$ cat src/rtl/accel_arb_pkg.sv
`default_nettype none
//==============================================================================
// Package : accel_arb_pkg
// Shared types and default widths for the accelerator memory-port arbiter.
// Rev     : 1.0
//==============================================================================
package accel_arb_pkg;

    localparam int DEF_NUM_REQ     = 4;
    localparam int DEF_ADDR_W      = 16;
    localparam int DEF_WDATA_W     = 32;
    localparam int DEF_RDATA_W     = 512;
    localparam int DEF_TIMEOUT_CYC = 255;

    typedef enum logic [1:0] {
        IDLE = 2'd0,
        BUSY = 2'd1,
        DONE = 2'd2
    } arb_state_t;

    typedef enum logic {
        OP_RD = 1'b0,
        OP_WR = 1'b1
    } arb_op_t;

endpackage
`default_nettype wire

$ cat src/rtl/rr_arbiter.sv
`default_nettype none
//==============================================================================
// Module : rr_arbiter
// Combinational rotating-priority select; search starts at ptr+1 and wraps.
// Rev    : 1.0
//==============================================================================
module rr_arbiter #(
    parameter int NUM_REQ = 4,
    localparam int IDX_W  = $clog2(NUM_REQ)
) (
    input  logic [NUM_REQ-1:0] req,
    input  logic [IDX_W-1:0]   ptr,
    output logic [NUM_REQ-1:0] gnt_onehot,
    output logic [IDX_W-1:0]   gnt_idx,
    output logic               any
);

    int              w_cand;
    logic [IDX_W-1:0] w_cidx;

    // Walk from the lowest priority to the highest so the last hit wins.
    always_comb begin
        gnt_onehot = '0;
        gnt_idx    = '0;
        any        = 1'b0;
        w_cand     = 0;
        w_cidx     = '0;
        for (int off = NUM_REQ; off >= 1; off--) begin
            w_cand = int'(ptr) + off;
            if (w_cand >= NUM_REQ) begin
                w_cand = w_cand - NUM_REQ;
            end
            w_cidx = IDX_W'(w_cand);
            if (req[w_cidx]) begin
                gnt_idx = w_cidx;
                any     = 1'b1;
            end
        end
        if (any) begin
            gnt_onehot[gnt_idx] = 1'b1;
        end
    end

endmodule
`default_nettype wire

$ cat src/rtl/accel_mem_arb.sv
`default_nettype none
//==============================================================================
// Module : accel_mem_arb
// Round-robin sequencer sharing the CPU accelerator memory port, with watchdog.
// Rev    : 1.0
//==============================================================================
module accel_mem_arb
    import accel_arb_pkg::*;
#(
    parameter int NUM_REQ     = DEF_NUM_REQ,
    parameter int ADDR_W      = DEF_ADDR_W,
    parameter int WDATA_W     = DEF_WDATA_W,
    parameter int RDATA_W     = DEF_RDATA_W,
    parameter int TIMEOUT_CYC = DEF_TIMEOUT_CYC
) (
    input  logic                       clk,
    input  logic                       rst_n,
    input  logic [NUM_REQ-1:0]         req_wrt_en,
    input  logic [NUM_REQ-1:0]         req_rd_en,
    input  logic [NUM_REQ*ADDR_W-1:0]  req_addr,
    input  logic [NUM_REQ*WDATA_W-1:0] req_wrt_data,
    output logic [NUM_REQ-1:0]         req_grant,
    output logic [NUM_REQ-1:0]         req_wrt_done,
    output logic [NUM_REQ-1:0]         req_rd_valid,
    output logic [RDATA_W-1:0]         req_rd_data,
    output logic [NUM_REQ-1:0]         req_err,
    output logic [ADDR_W-1:0]          mem_addr,
    output logic                       mem_wrt_en,
    output logic                       mem_rd_en,
    output logic [WDATA_W-1:0]         mem_wrt_data,
    input  logic [RDATA_W-1:0]         mem_rd_data,
    input  logic                       mem_wrt_done,
    input  logic                       mem_rd_valid,
    output logic                       busy
);

    localparam int IDX_W = $clog2(NUM_REQ);
    localparam int CNT_W = $clog2(TIMEOUT_CYC + 1);
    localparam logic [CNT_W-1:0] c_cnt_last = CNT_W'(TIMEOUT_CYC - 1);

    arb_state_t           r_state;
    arb_state_t           w_state_nxt;
    arb_op_t              r_op;
    logic [IDX_W-1:0]     r_ptr;
    logic [IDX_W-1:0]     r_win;
    logic [ADDR_W-1:0]    r_addr;
    logic [WDATA_W-1:0]   r_wdata;
    logic [CNT_W-1:0]     r_cnt;
    logic                 r_err;
    logic [NUM_REQ-1:0]   r_grant;
    logic [RDATA_W-1:0]   r_rd_data;

    logic [NUM_REQ-1:0]   w_pending;
    logic [NUM_REQ-1:0]   w_gnt_onehot;
    logic [IDX_W-1:0]     w_gnt_idx;
    logic                 w_any;
    logic                 w_accept;
    logic                 w_complete;
    logic                 w_timeout;
    logic [ADDR_W-1:0]    w_sel_addr;
    logic [WDATA_W-1:0]   w_sel_wdata;
    logic [NUM_REQ-1:0]   w_win_onehot;
    logic                 w_in_done;

    assign w_pending   = req_wrt_en | req_rd_en;
    assign w_sel_addr  = req_addr[w_gnt_idx*ADDR_W +: ADDR_W];
    assign w_sel_wdata = req_wrt_data[w_gnt_idx*WDATA_W +: WDATA_W];

    rr_arbiter #(
        .NUM_REQ (NUM_REQ)
    ) u_rr_arbiter (
        .req        (w_pending),
        .ptr        (r_ptr),
        .gnt_onehot (w_gnt_onehot),
        .gnt_idx    (w_gnt_idx),
        .any        (w_any)
    );

    // A completion on the final counted cycle still beats the watchdog.
    always_comb begin
        w_state_nxt = r_state;
        w_accept    = 1'b0;
        w_complete  = 1'b0;
        w_timeout   = 1'b0;
        case (r_state)
            IDLE: begin
                if (w_any) begin
                    w_accept    = 1'b1;
                    w_state_nxt = BUSY;
                end
            end
            BUSY: begin
                w_complete = (r_op == OP_WR) ? mem_wrt_done : mem_rd_valid;
                if (w_complete) begin
                    w_state_nxt = DONE;
                end else if (r_cnt == c_cnt_last) begin
                    w_timeout   = 1'b1;
                    w_state_nxt = DONE;
                end
            end
            DONE:    w_state_nxt = IDLE;
            default: w_state_nxt = IDLE;
        endcase
    end

    always_ff @(posedge clk) begin
        if (!rst_n) begin
            r_state   <= IDLE;
            r_op      <= OP_RD;
            r_ptr     <= IDX_W'(NUM_REQ - 1);
            r_win     <= '0;
            r_addr    <= '0;
            r_wdata   <= '0;
            r_cnt     <= '0;
            r_err     <= 1'b0;
            r_grant   <= '0;
            r_rd_data <= '0;
        end else begin
            r_state <= w_state_nxt;
            r_grant <= w_accept ? w_gnt_onehot : '0;
            if (w_accept) begin
                r_win   <= w_gnt_idx;
                r_ptr   <= w_gnt_idx;
                r_op    <= req_wrt_en[w_gnt_idx] ? OP_WR : OP_RD;
                r_addr  <= w_sel_addr;
                r_wdata <= w_sel_wdata;
                r_cnt   <= '0;
                r_err   <= 1'b0;
            end
            if (r_state == BUSY) begin
                r_cnt <= r_cnt + 1'b1;
                if (w_timeout) begin
                    r_err <= 1'b1;
                end
                if (w_complete && (r_op == OP_RD)) begin
                    r_rd_data <= mem_rd_data;
                end
            end
        end
    end

    assign w_win_onehot = NUM_REQ'(1) << r_win;
    assign w_in_done    = (r_state == DONE);

    assign req_grant    = r_grant;
    assign req_wrt_done = (w_in_done && !r_err && (r_op == OP_WR)) ? w_win_onehot : '0;
    assign req_rd_valid = (w_in_done && !r_err && (r_op == OP_RD)) ? w_win_onehot : '0;
    assign req_err      = (w_in_done && r_err) ? w_win_onehot : '0;
    assign req_rd_data  = r_rd_data;

    assign mem_addr     = r_addr;
    assign mem_wrt_data = r_wdata;
    assign mem_wrt_en   = (r_state == BUSY) && (r_op == OP_WR);
    assign mem_rd_en    = (r_state == BUSY) && (r_op == OP_RD);
    assign busy         = (r_state != IDLE);

endmodule
`default_nettype wire
$ cat config.mk
export PLATFORM = ihp-sg13g2
export DESIGN_NAME = accel_mem_arb
export DESIGN_NICKNAME = d
export VERILOG_FILES = /design/src/rtl/accel_arb_pkg.sv /design/src/rtl/rr_arbiter.sv /design/src/rtl/accel_mem_arb.sv
export SDC_FILE = /design/constraint.sdc
export NUM_CORES = 1
export LEC_CHECK = 0
export ABC_AREA = 1
export BUFFER_PORTS_ARGS = -buffer_cell sg13g2_buf_2
export CAP_MARGIN = 40
export CELL_PAD_IN_SITES_DETAIL_PLACEMENT = 1
export CELL_PAD_IN_SITES_GLOBAL_PLACEMENT = 2
export CORE_MARGIN = 22
export CORE_UTILIZATION = 32
export DETAILED_ROUTE_END_ITERATION = 10
export PLACE_DENSITY_LB_ADDON = 0.1
export SETUP_SLACK_MARGIN = 0.3
export SYNTH_ARGS = -nofsm -noshare
export SYNTH_HDL_FRONTEND = slang
export SYNTH_SLANG_ARGS = --single-unit
export TNS_END_PERCENT = 5
$ cat constraint.sdc
create_clock -name clk -period 2.88 [get_ports clk]
set_input_delay 0.576 -clock clk [delete_from_list [all_inputs] [get_ports clk]]
set_output_delay 0.576 -clock clk [all_outputs]
set_load 0.05 [all_outputs]
==> flow_summary.yaml, run 1 <==
timing:
  tns_ns: 0
  finalCritPeriodShare_pct: 75.6
  fanout_violations: 1
  report.final.slew_viol_count: 0
  worst_pin_slew_ns: 0.385
  clock.fmax_ghz: 0.459
  slew_headroom_pct: 84.6
  fin_skew_ns: 0.0257
  hold_violations: 0
  holdWs_ns: 0.281
  setup_violations: 0
  rsz0062_at_grt: "no"
  period_needed_ns: 2.18
drt:
  initialDrtViolationCount: 1407
  dr.pass1.iters: 5
  num_vias: 26578
  wirelength_microns: 189000
  antenna_left: 0
  drc: 0
  metal4_length_microns: 4120
  dr_wl_metal3_microns: 86900
  top_layer: "Metal5"
  wl_metal2_microns: 97600
  post_drt_wl_per_cell_microns: 37.1
  via_per_inst: 5.22
critical_path:
  cp.required_ns: 3.08
  cp.arrival_ns: 2.38
  startpoint_type: "flop"
  crit_path_end_kind: "flop"
  crit_type: "reg2reg"
  crit_fanout: 8
cts:
  cts_tree: "built"
  cts-buffers-inserted: 90
  htreeDepth: 4
  path_clk_slew_ns: 0.02
  cts.path.max_buffers: 3
  ctsResizeCount: 0
  clk_latency_ns: 0.35
  cts_sinks: 580
  cts_setup_buffers: 0
  cts-root-buf: "buf_16"
  hold_buffers: 0
synthesis:
  yosys_warnings: 1
  ys_seq_area_share_pct: 57.8
  netlist_area_sq_um: 49100
  syn_area_per_cell_sq_um: 16.4
  synthFlopType: "dfrbpq_1"
  syn_inst: 2991
  ys_ff_latch: 580
  ys_types: 28
finish:
  layout_commonest_cell: "buf_2"
  instances_no_fill: 5088
  nets: 5798
  drive_gt1_share_pct: 31.3
  utilization_pct: 45.5
  antenna_cells: 0
  final_cell_mix: "buf_2, inv_1, dfrbpq_1, tiehi, a21oi_1"
  fill_cells: 10848
  final_area_sq_um: 69500
  area_growth_pct: 41.4
run_status:
  violations: "fanout limit"
  outcome: "complete, but fails checks"
place:
  port-buffer-count: 1294
  dpl_cell_area_sq_um: 65000
  gp_congestion: 0.651
  dp_hpwl_microns: 165000
  dp_cells: 4990
die:
  ios: 1295
  dieArea_sq_um: 190000
  fp.dieH_microns: 436
  start_util_pct: 32.2
  tap_cells: 0
  rows: 103
  core_area_sq_um: 152000
  dieWidth_microns: 436
min_path:
  min_path_type: "reg2reg"
pwr:
  power.density_nw_per_um2: 414
  irDropWorstVdd_v: 0.0165
  p_leak_nw: 5140
global_route:
  grt_remaining_overflow: 0
  antenna_found_initial: 2
  grt_max_degree: 17
  grt_pass1_vias: 28121
  grt_usage_pct: 12.4
  grt_pass1_wl_microns: 251000
run:
  maxCapViolCount: 0
## synthesized netlist by cell type (12+ instances only)
| master | count | share of area, % |
|---|---|---|
| nand2_1 | 143 | 2.1 |
| nor2b_1 | 18 | 0.33 |
| buf_1 | 75 | 1.1 |
| inv_1 | 581 | 6.4 |
| nand3_1 | 102 | 1.9 |
| nor2_1 | 30 | 0.44 |
| buf_2 | 82 | 1.5 |
| o21ai_1 | 520 | 9.6 |
| a21oi_1 | 566 | 10 |
| buf_8 | 12 | 0.58 |
| nor3_1 | 20 | 0.37 |
| nor2b_2 | 41 | 1.1 |
| dfrbpq_1 | 580 | 58 |
| buf_4 | 60 | 1.8 |
| nor3_2 | 40 | 1.3 |
| nand2_2 | 90 | 2.0 |
## path summary, 6_finish.rpt
| path | start | endpoint | slack (ns) | cells after the start |
|---|---|---|---|---|
| max | r_state[0] | req_rd_data[172] | 0.70 | 11 |
| min | req_rd_data[331] | req_rd_data[331] | 0.28 | 2 |
| max reg2reg | r_state[0] | req_rd_data[172] | 0.70 | 11 |
| min reg2reg | req_rd_data[331] | req_rd_data[331] | 0.28 | 2 |
## final cells by class
type	instances	area, sq um	area share [%]
Sequential cell	580	28400	40.9
Clock buffer	97	4400	6.33
Timing Repair Buffer	1656	14500	20.8
Clock inverter	1	10.9	0.0157
Tie cell	580	4210	6.06
Multi-Input combinational cell	1589	14700	21.2
Inverter	585	3200	4.61
## through the flow
stage                     worst slack, ns  total power, mW
after floorplan                      1.17             18.9
final                               0.702             28.7
after global placement              0.496             21.2
after CTS                           0.583             28.9
after detailed placement            0.469             21.3
after global routing                0.337             29.9
## logic make-up after synthesis
logic type	count (synthesis)	share of synthesized area, %
XOR/XNOR	1	0.0295
AND/OR/NAND/NOR	495	9.77
other	1	0.0148
buffers and inverters	821	12.1
AO/OA/AOI/OAI	1093	20.2
flip-flops	580	57.8
## layer usage
metal | vias up | track usage (%)
Metal1 | 13717 | -
Metal2 | 12455 | 29.6
Metal3 | 398 | 20.6
Metal4 | 8 | 0.187
Metal5 | - | 0.0374
## sequential cells by signal, indices dropped and copies added, names as in the netlist
name	flops
req_grant	4
r_err	1
r_cnt	8
req_rd_data	512
mem_wrt_data	32
r_ptr	2
r_op	1
mem_addr	16
r_win	2
r_state	2
## where the power goes
part	internal [mW]	switching [mW]
Clock	4.89	2.61
Combinational	2.38	5.74
Sequential	12.7	0.439
Total	19.9	8.79
## critical path, cell delays in order (launching register included)
cell	delay, ns
dfrbpq_1	0.18
inv_1	0.07
nor2_1	0.26
inv_2	0.15
nor2_1	0.14
nand2_1	0.36
buf_4	0.22
buf_4	0.13
buf_1	0.14
buf_1	0.18
o21ai_1	0.16
a21oi_1	0.05
Note: power is estimated with default switching activity, not from simulation.
==> inputs of run 2 (changes only) <==
CORE_UTILIZATION = 27   (was 32)
clock period = 1.8 ns   (was 2.88 ns; I/O delays follow)
==> run 2 against run 1 <==
The run still ends with fanout limit unresolved. Sequential cell count unchanged. Global-route usage decreased by 1.5 points. Clock-buffer cell count unchanged. First-iteration DRC count decreased by 8.2%. Total power increased by 66%. Final area increased by 2.6%. Sequential share of layout area decreased by 1.0 points. Largest power group unchanged. Register-to-register slack got worse by 0.44 ns. Maximum frequency increased by 42%. Critical path depth increased by 4. Clock power increased by 61%. Combinational power increased by 81%.
==> flow_summary.yaml, run 2 (synthesized netlist as in run 1, its figures left out) <==
run_status:
  outcome: "complete, but fails checks"
  violations: "fanout limit"
pwr:
  pwr-share-clk_pct: 25.4
  irDropWorstVdd_v: 0.0307
  power.density_nw_per_um2: 670
  p_leak_nw: 6830
  p_sw_share_pct: 30.2
  pwr-share-seq_pct: 43.9
  combPwrFrac_pct: 30.7
  p_switching_mw: 14.4
  p_int_mw: 33.3
critical_path:
  cp.arrival_ns: 1.76
  crit_fanout: 8
  startpoint_type: "flop"
  crit_path_end_kind: "flop"
  cp.required_ns: 2.02
  crit_type: "reg2reg"
finish:
  area_growth_pct: 45.1
  drive_gt1_share_pct: 33.8
  antenna_cells: 0
  nets: 5872
  layout_commonest_cell: "buf_2"
  largest_reg_flops: 512
  final_cell_mix: "buf_2, inv_1, tiehi"
timing:
  slew_headroom_pct: 89.2
  fanout_violations: 1
  fin_skew_ns: 0.0173
  tns_ns: 0
  rsz0062_at_grt: "yes"
  clock.fmax_ghz: 0.652
  hold_violations: 0
  finalCritPeriodShare_pct: 85.3
  fin_ws_ns: 0.265
  period_needed_ns: 1.53
  report.final.slew_viol_count: 0
  setup_violations: 0
  worst_pin_slew_ns: 0.271
place:
  port-buffer-count: 1294
  place_ws_ns: 0.0125
  dp_hpwl_microns: 168000
  gp_congestion: 0.644
drt:
  metal4_length_microns: 2770
  wl_metal2_microns: 100000
  wirelength_microns: 193000
  post_drt_wl_per_cell_microns: 37.5
  via_per_inst: 5.16
  dr_wl_metal3_microns: 90200
  drc: 0
  num_vias: 26635
  initialDrtViolationCount: 1291
  dr.pass1.iters: 5
  antenna_left: 0
global_route:
  grt_pass1_vias: 28755
  grt_usage_pct: 10.9
  grt_max_degree: 17
  grt_pass1_wl_microns: 257000
  antenna_found_initial: 2
  grt_remaining_overflow: 0
die:
  dieWidth_microns: 471
  dieArea_sq_um: 221000
  tap_cells: 0
  start_util_pct: 27.2
  rows: 112
  fp.dieH_microns: 471
  ios: 1295
  core_area_sq_um: 180000
cts:
  cts-root-buf: "buf_16"
  cts_sinks: 580
  cts_tree: "built"
  clk_latency_ns: 0.36
  cts-buffers-inserted: 90
  cts.path.max_buffers: 3
  path_clk_slew_ns: 0.03
  htreeDepth: 4
run:
  maxCapViolCount: 0
min_path:
  min_path_type: "in2reg"
-- run 2: power groups by stage --
stage                     sequential [mW]  clock [mW]  combinational [mW]
after floorplan                      24.1           0                6.16
after global placement               21.1           0                14.0
after detailed placement             21.1           0                14.0
after CTS                            21.0        12.3                14.1
after global routing                 21.1        12.8                15.8
final                                21.0        12.1                14.7
-- run 2: what timing repair did --
| action | CTS | global route |
|---|---|---|
| setup buffers | 8 | 10 |
| hold endpoints to repair | 0 | 0 |
| pin swaps | 4 | 26 |
| endpoints found under the setup margin | 165 | 433 |
| gates resized for setup | 15 | 74 |
| hold buffers | 0 | 0 |
-- run 2: area by class of cell --
| cell class | instances | area [sq um] |
|---|---|---|
| sequential | 580 | 28400 |
| tie | 580 | 4210 |
| clock buffer | 97 | 4400 |
| fill | 12975 | 109000 |
| clock inverter | 1 | 10.9 |
| multi-input combinational | 1589 | 14900 |
| inverter | 585 | 3200 |
| timing repair buffer | 1730 | 16200 |
-- run 2: critical path: stages (launching register included) --
cell and delay, ns:
dfrbpq_2 0.21, xor2_1 0.18, buf_1 0.11, nand3_1 0.06, nand2_1 0.04, nand2b_1 0.08, o21ai_1 0.08, nand3_1 0.15
buf_8 0.11, inv_8 0.03, buf_16 0.07, buf_8 0.08, nand2_1 0.07, nand2_2 0.05, nor3_2 0.03, nor2b_2 0.05
-- run 2: through the flow --
stage	cells	utilization [%]	total power [mW]	hold WS (ns)	instance area [sq um]
6_report	5162	39.5	47.8	0.212	71300
5_1_grt	5162	39.5	49.7	0.0944	71300
4_1_cts	5152	39.2	47.4	0.0719	70800
3_5_place_dp	5046	36.7	35.1	0.277	66200
3_3_place_gp	5046	36.7	35.0	0.275	66200
2_1_floorplan	3570	-	30.3	0.267	53300
-- run 2: final timing paths --
path                                       start               end  slack [ns]  depth (start not counted)
worst max-delay path                    r_ptr[0]  mem_wrt_data[10]        0.27                         15
worst min-delay path            mem_rd_data[367]  req_rd_data[367]        0.21                          3
worst max register to register          r_ptr[0]  mem_wrt_data[10]        0.27                         15
worst min register to register  req_rd_data[373]  req_rd_data[373]        0.28                          2
-- run 2: metal layers --
metal / part of all wire (%) / vias up / GRT usage, %
Metal1: - / 13893 / -
Metal5: 0.041 / - / 0
Metal4: 1.4 / 6 / 0.0318
Metal3: 47 / 275 / 18.4
Metal2: 52 / 12461 / 25.7
==> inputs of run 3 (changes only) <==
SKIP_CTS_REPAIR_TIMING = 1   (was default)
SYNTH_HIERARCHICAL = 1   (was default)
==> run 3 against run 2 <==
The run still ends with fanout limit unresolved. Final area decreased by 1.8%. Sequential share of layout area increased by 0.72 points. Die area increased by 0.43%. Area after synthesis increased by 0.48%. Register-to-register slack improved by 0.07 ns. First-iteration DRC count increased by 0.62%. Synthesized cell count decreased by 2.9%. Cell count decreased by 1.7%. Maximum frequency increased by 4.5%. Sequential power about the same. Clock-buffer cell count unchanged. Critical path type unchanged. Critical endpoint is now mem_wrt_data[12]. Largest power group unchanged.
==> flow_summary.yaml, run 3 <==
global_route:
  grt_max_degree: 17
  grt_remaining_overflow: 0
  grt_pass1_wl_microns: 254000
  antenna_found_initial: 1
  grt_usage_pct: 10.7
  grt_pass1_vias: 28292
timing:
  worst_pin_slew_ns: 0.227
  tns_ns: 0
  fin_ws_ns: 0.332
  fanout_violations: 1
  slew_headroom_pct: 91.0
  hold_violations: 0
  finalCritPeriodShare_pct: 81.6
  fin_skew_ns: 0.00937
  period_needed_ns: 1.47
  setup_violations: 0
  clock.fmax_ghz: 0.681
  rsz0062_at_grt: "yes"
  report.final.slew_viol_count: 0
finish:
  area_growth_pct: 41.8
  largest_reg_flops: 512
  layout_commonest_cell: "buf_2"
  utilization_pct: 38.7
  antenna_cells: 0
  final_area_sq_um: 70000
  final_cell_mix: "buf_2, tiehi, a21oi_1"
  fill_cells: 13045
  nets: 5786
  drive_gt1_share_pct: 30.6
die:
  ios: 1295
  dieArea_sq_um: 222000
  dieWidth_microns: 472
  core_area_sq_um: 181000
  rows: 112
  tap_cells: 0
  fp.dieH_microns: 472
  start_util_pct: 27.3
synthesis:
  ys_ff_latch: 580
  synth-simple-area-share_pct: 5.87
  netlist.area_leader.share_pct: 57.6
  yosys_warnings: 4
  muxShareOfSynthArea_pct: 0
  synthFlopType: "dfrbpq_1"
  ys_seq_area_share_pct: 57.6
  syn_area_per_cell_sq_um: 17.0
  synth_xor_xnor_area_share_pct: 0.0588
  yosysMostFrequentCell: "dfrbpq_1"
  ys_types: 27
  ys_top_cells_by_area: "dfrbpq_1, a21oi_1, o21ai_1"
  yosys-top-cells-count: "dfrbpq_1, a21oi_1, o21ai_1, inv_1, nand2_1"
  yosysTopAreaCell: "dfrbpq_1"
  synth_comb_area_leader: "compound AO/OA/AOI/OAI gates"
  syn_inst: 2905
  netlist_area_sq_um: 49400
  synth-compound-area-share_pct: 22.2
drt:
  metal4_length_microns: 2150
  via_per_inst: 5.14
  drc: 0
  dr_wl_metal3_microns: 89800
  wl_metal2_microns: 99100
  num_vias: 26094
  initialDrtViolationCount: 1299
  post_drt_wl_per_cell_microns: 37.6
  wirelength_microns: 191000
  antenna_left: 0
  dr.pass1.iters: 4
critical_path:
  startpoint_type: "flop"
  crit_type: "reg2reg"
  cp.arrival_ns: 1.70
  path_cells: "buf_8 > inv_8 > nand2_1 > nand2_2 > nand2_1 > nand2_2 > nand2_2 > nand2_2 > nand2_2 > nand2_2 > buf_8 > buf_8 > buf_1 > a21o_1 > a21oi_2 > o21ai_1"
  r2r_cells: 16
  cp_slowest_cell: "dfrbpq_2"
  crit_fanout: 8
  path_delay_family: "simple AND/OR/NAND/NOR gates"
  ff2ff_setup_slack_ns: 0.33
  r2r-end: "mem_wrt_data[12]"
  cp.depth: 16
  crit_path_end_kind: "flop"
  cp.required_ns: 2.03
  crit_buf_inv: 5
  startpoint: "r_ptr[0]"
  timing.rr.start: "r_ptr[0]"
  cp_common_cell: "nand2_2"
  slowest_delay_ns: 0.19
  crit_path_end: "mem_wrt_data[12]"
pwr:
  combPwrFrac_pct: 30.6
  p_sw_share_pct: 29.8
  p_switching_mw: 14.2
  pwr-share-clk_pct: 25.4
  power.density_nw_per_um2: 679
  pwr-share-seq_pct: 44.1
  p_int_mw: 33.4
  p_leak_nw: 6910
  irDropWorstVdd_v: 0.0141
cts:
  cts_tree: "built"
  cts-root-buf: "buf_16"
  htreeDepth: 4
  cts-buffers-inserted: 90
  cts.path.max_buffers: 3
  path_clk_slew_ns: 0.03
  cts_sinks: 580
  clk_latency_ns: 0.35
place:
  place_ws_ns: -0.0533
  port-buffer-count: 1294
  dp_hpwl_microns: 166000
  dpl_cell_area_sq_um: 65000
  gp_congestion: 0.633
run:
  maxCapViolCount: 0
run_status:
  violations: "fanout limit"
  outcome: "complete, but fails checks"
min_path:
  min_path_type: "in2reg"
==> run 3: cell types whose count changed after synthesis, moves of 11 or more <==
cell,delta
inv_1,-43
nor2b_2,-40
buf_2,-65
buf_1,+12
nand2_2,-78
a21oi_1,+11
a21o_1,+44
nand2_1,+39
buf_16,+32
o21ai_1,+50
nor3_2,-40
nor2_1,-13
buf_8,+12
==> run 3: stage by stage <==
step                      hold WS [ns]  power [mW]  std cells
after floorplan                  0.259        30.2       3484
after global placement           0.275        35.1       4965
after detailed placement         0.277        35.1       4965
after CTS                       0.0960        47.3       5063
after global routing             0.109        49.6       5076
final                            0.211        47.6       5076
==> run 3: worst min-delay path, cell delays in order <==
cell     delay (ns)
buf_2          0.06
o21ai_1        0.08
a21oi_1        0.03
==> run 3: worst min-delay path by stage <==
stage                     start               end  slack (ns)  cells after the start
6_report       mem_rd_data[460]  req_rd_data[460]        0.21                      3
5_1_grt        mem_rd_data[460]  req_rd_data[460]        0.11                      3
4_1_cts        mem_rd_data[305]  req_rd_data[305]         0.1                      3
3_5_place_dp   req_rd_data[284]  req_rd_data[284]        0.28                      2
3_3_place_gp   req_rd_data[241]  req_rd_data[241]        0.28                      2
2_1_floorplan          r_cnt[4]          r_cnt[4]        0.26                      1
==> run 3: power groups by stage <==
stage                     sequential, mW  clock, mW  combinational [mW]
final                               21.0       12.1                14.5
after global routing                21.1       12.7                15.7
after CTS                           21.0       12.3                14.1
after detailed placement            21.1          0                14.0
after global placement              21.0          0                14.0
after floorplan                     24.0          0                6.18
==> run 3: per-layer routing <==
metal | vias to the layer above | share of wire, % | track usage (%)
Metal5 | - | 0.041 | 0
Metal4 | 6 | 1.1 | 0.0373
Metal3 | 282 | 47 | 18.4
Metal2 | 12114 | 52 | 24.9
Metal1 | 13692 | - | -
==> run 3: kinds of logic after synthesis <==
| kind of cell | count (synthesis) |
|---|---|
| simple gates | 355 |
| flops | 580 |
| buf+inv | 776 |
| compound gates | 1191 |
| other cells | 1 |
| xor+xnor | 2 |
==> run 3: area by class of cell <==
| class | count | area [sq um] | share of cell area [%] |
|---|---|---|---|
| Clock buffer | 97 | 4400 | 6.28 |
| Clock inverter | 1 | 10.9 | 0.0155 |
| Inverter | 544 | 3000 | 4.29 |
| Multi-Input combinational cell | 1548 | 14000 | 20.0 |
| Sequential cell | 580 | 28400 | 40.6 |
| Tie cell | 580 | 4210 | 6.01 |
| Timing Repair Buffer | 1726 | 16000 | 22.8 |
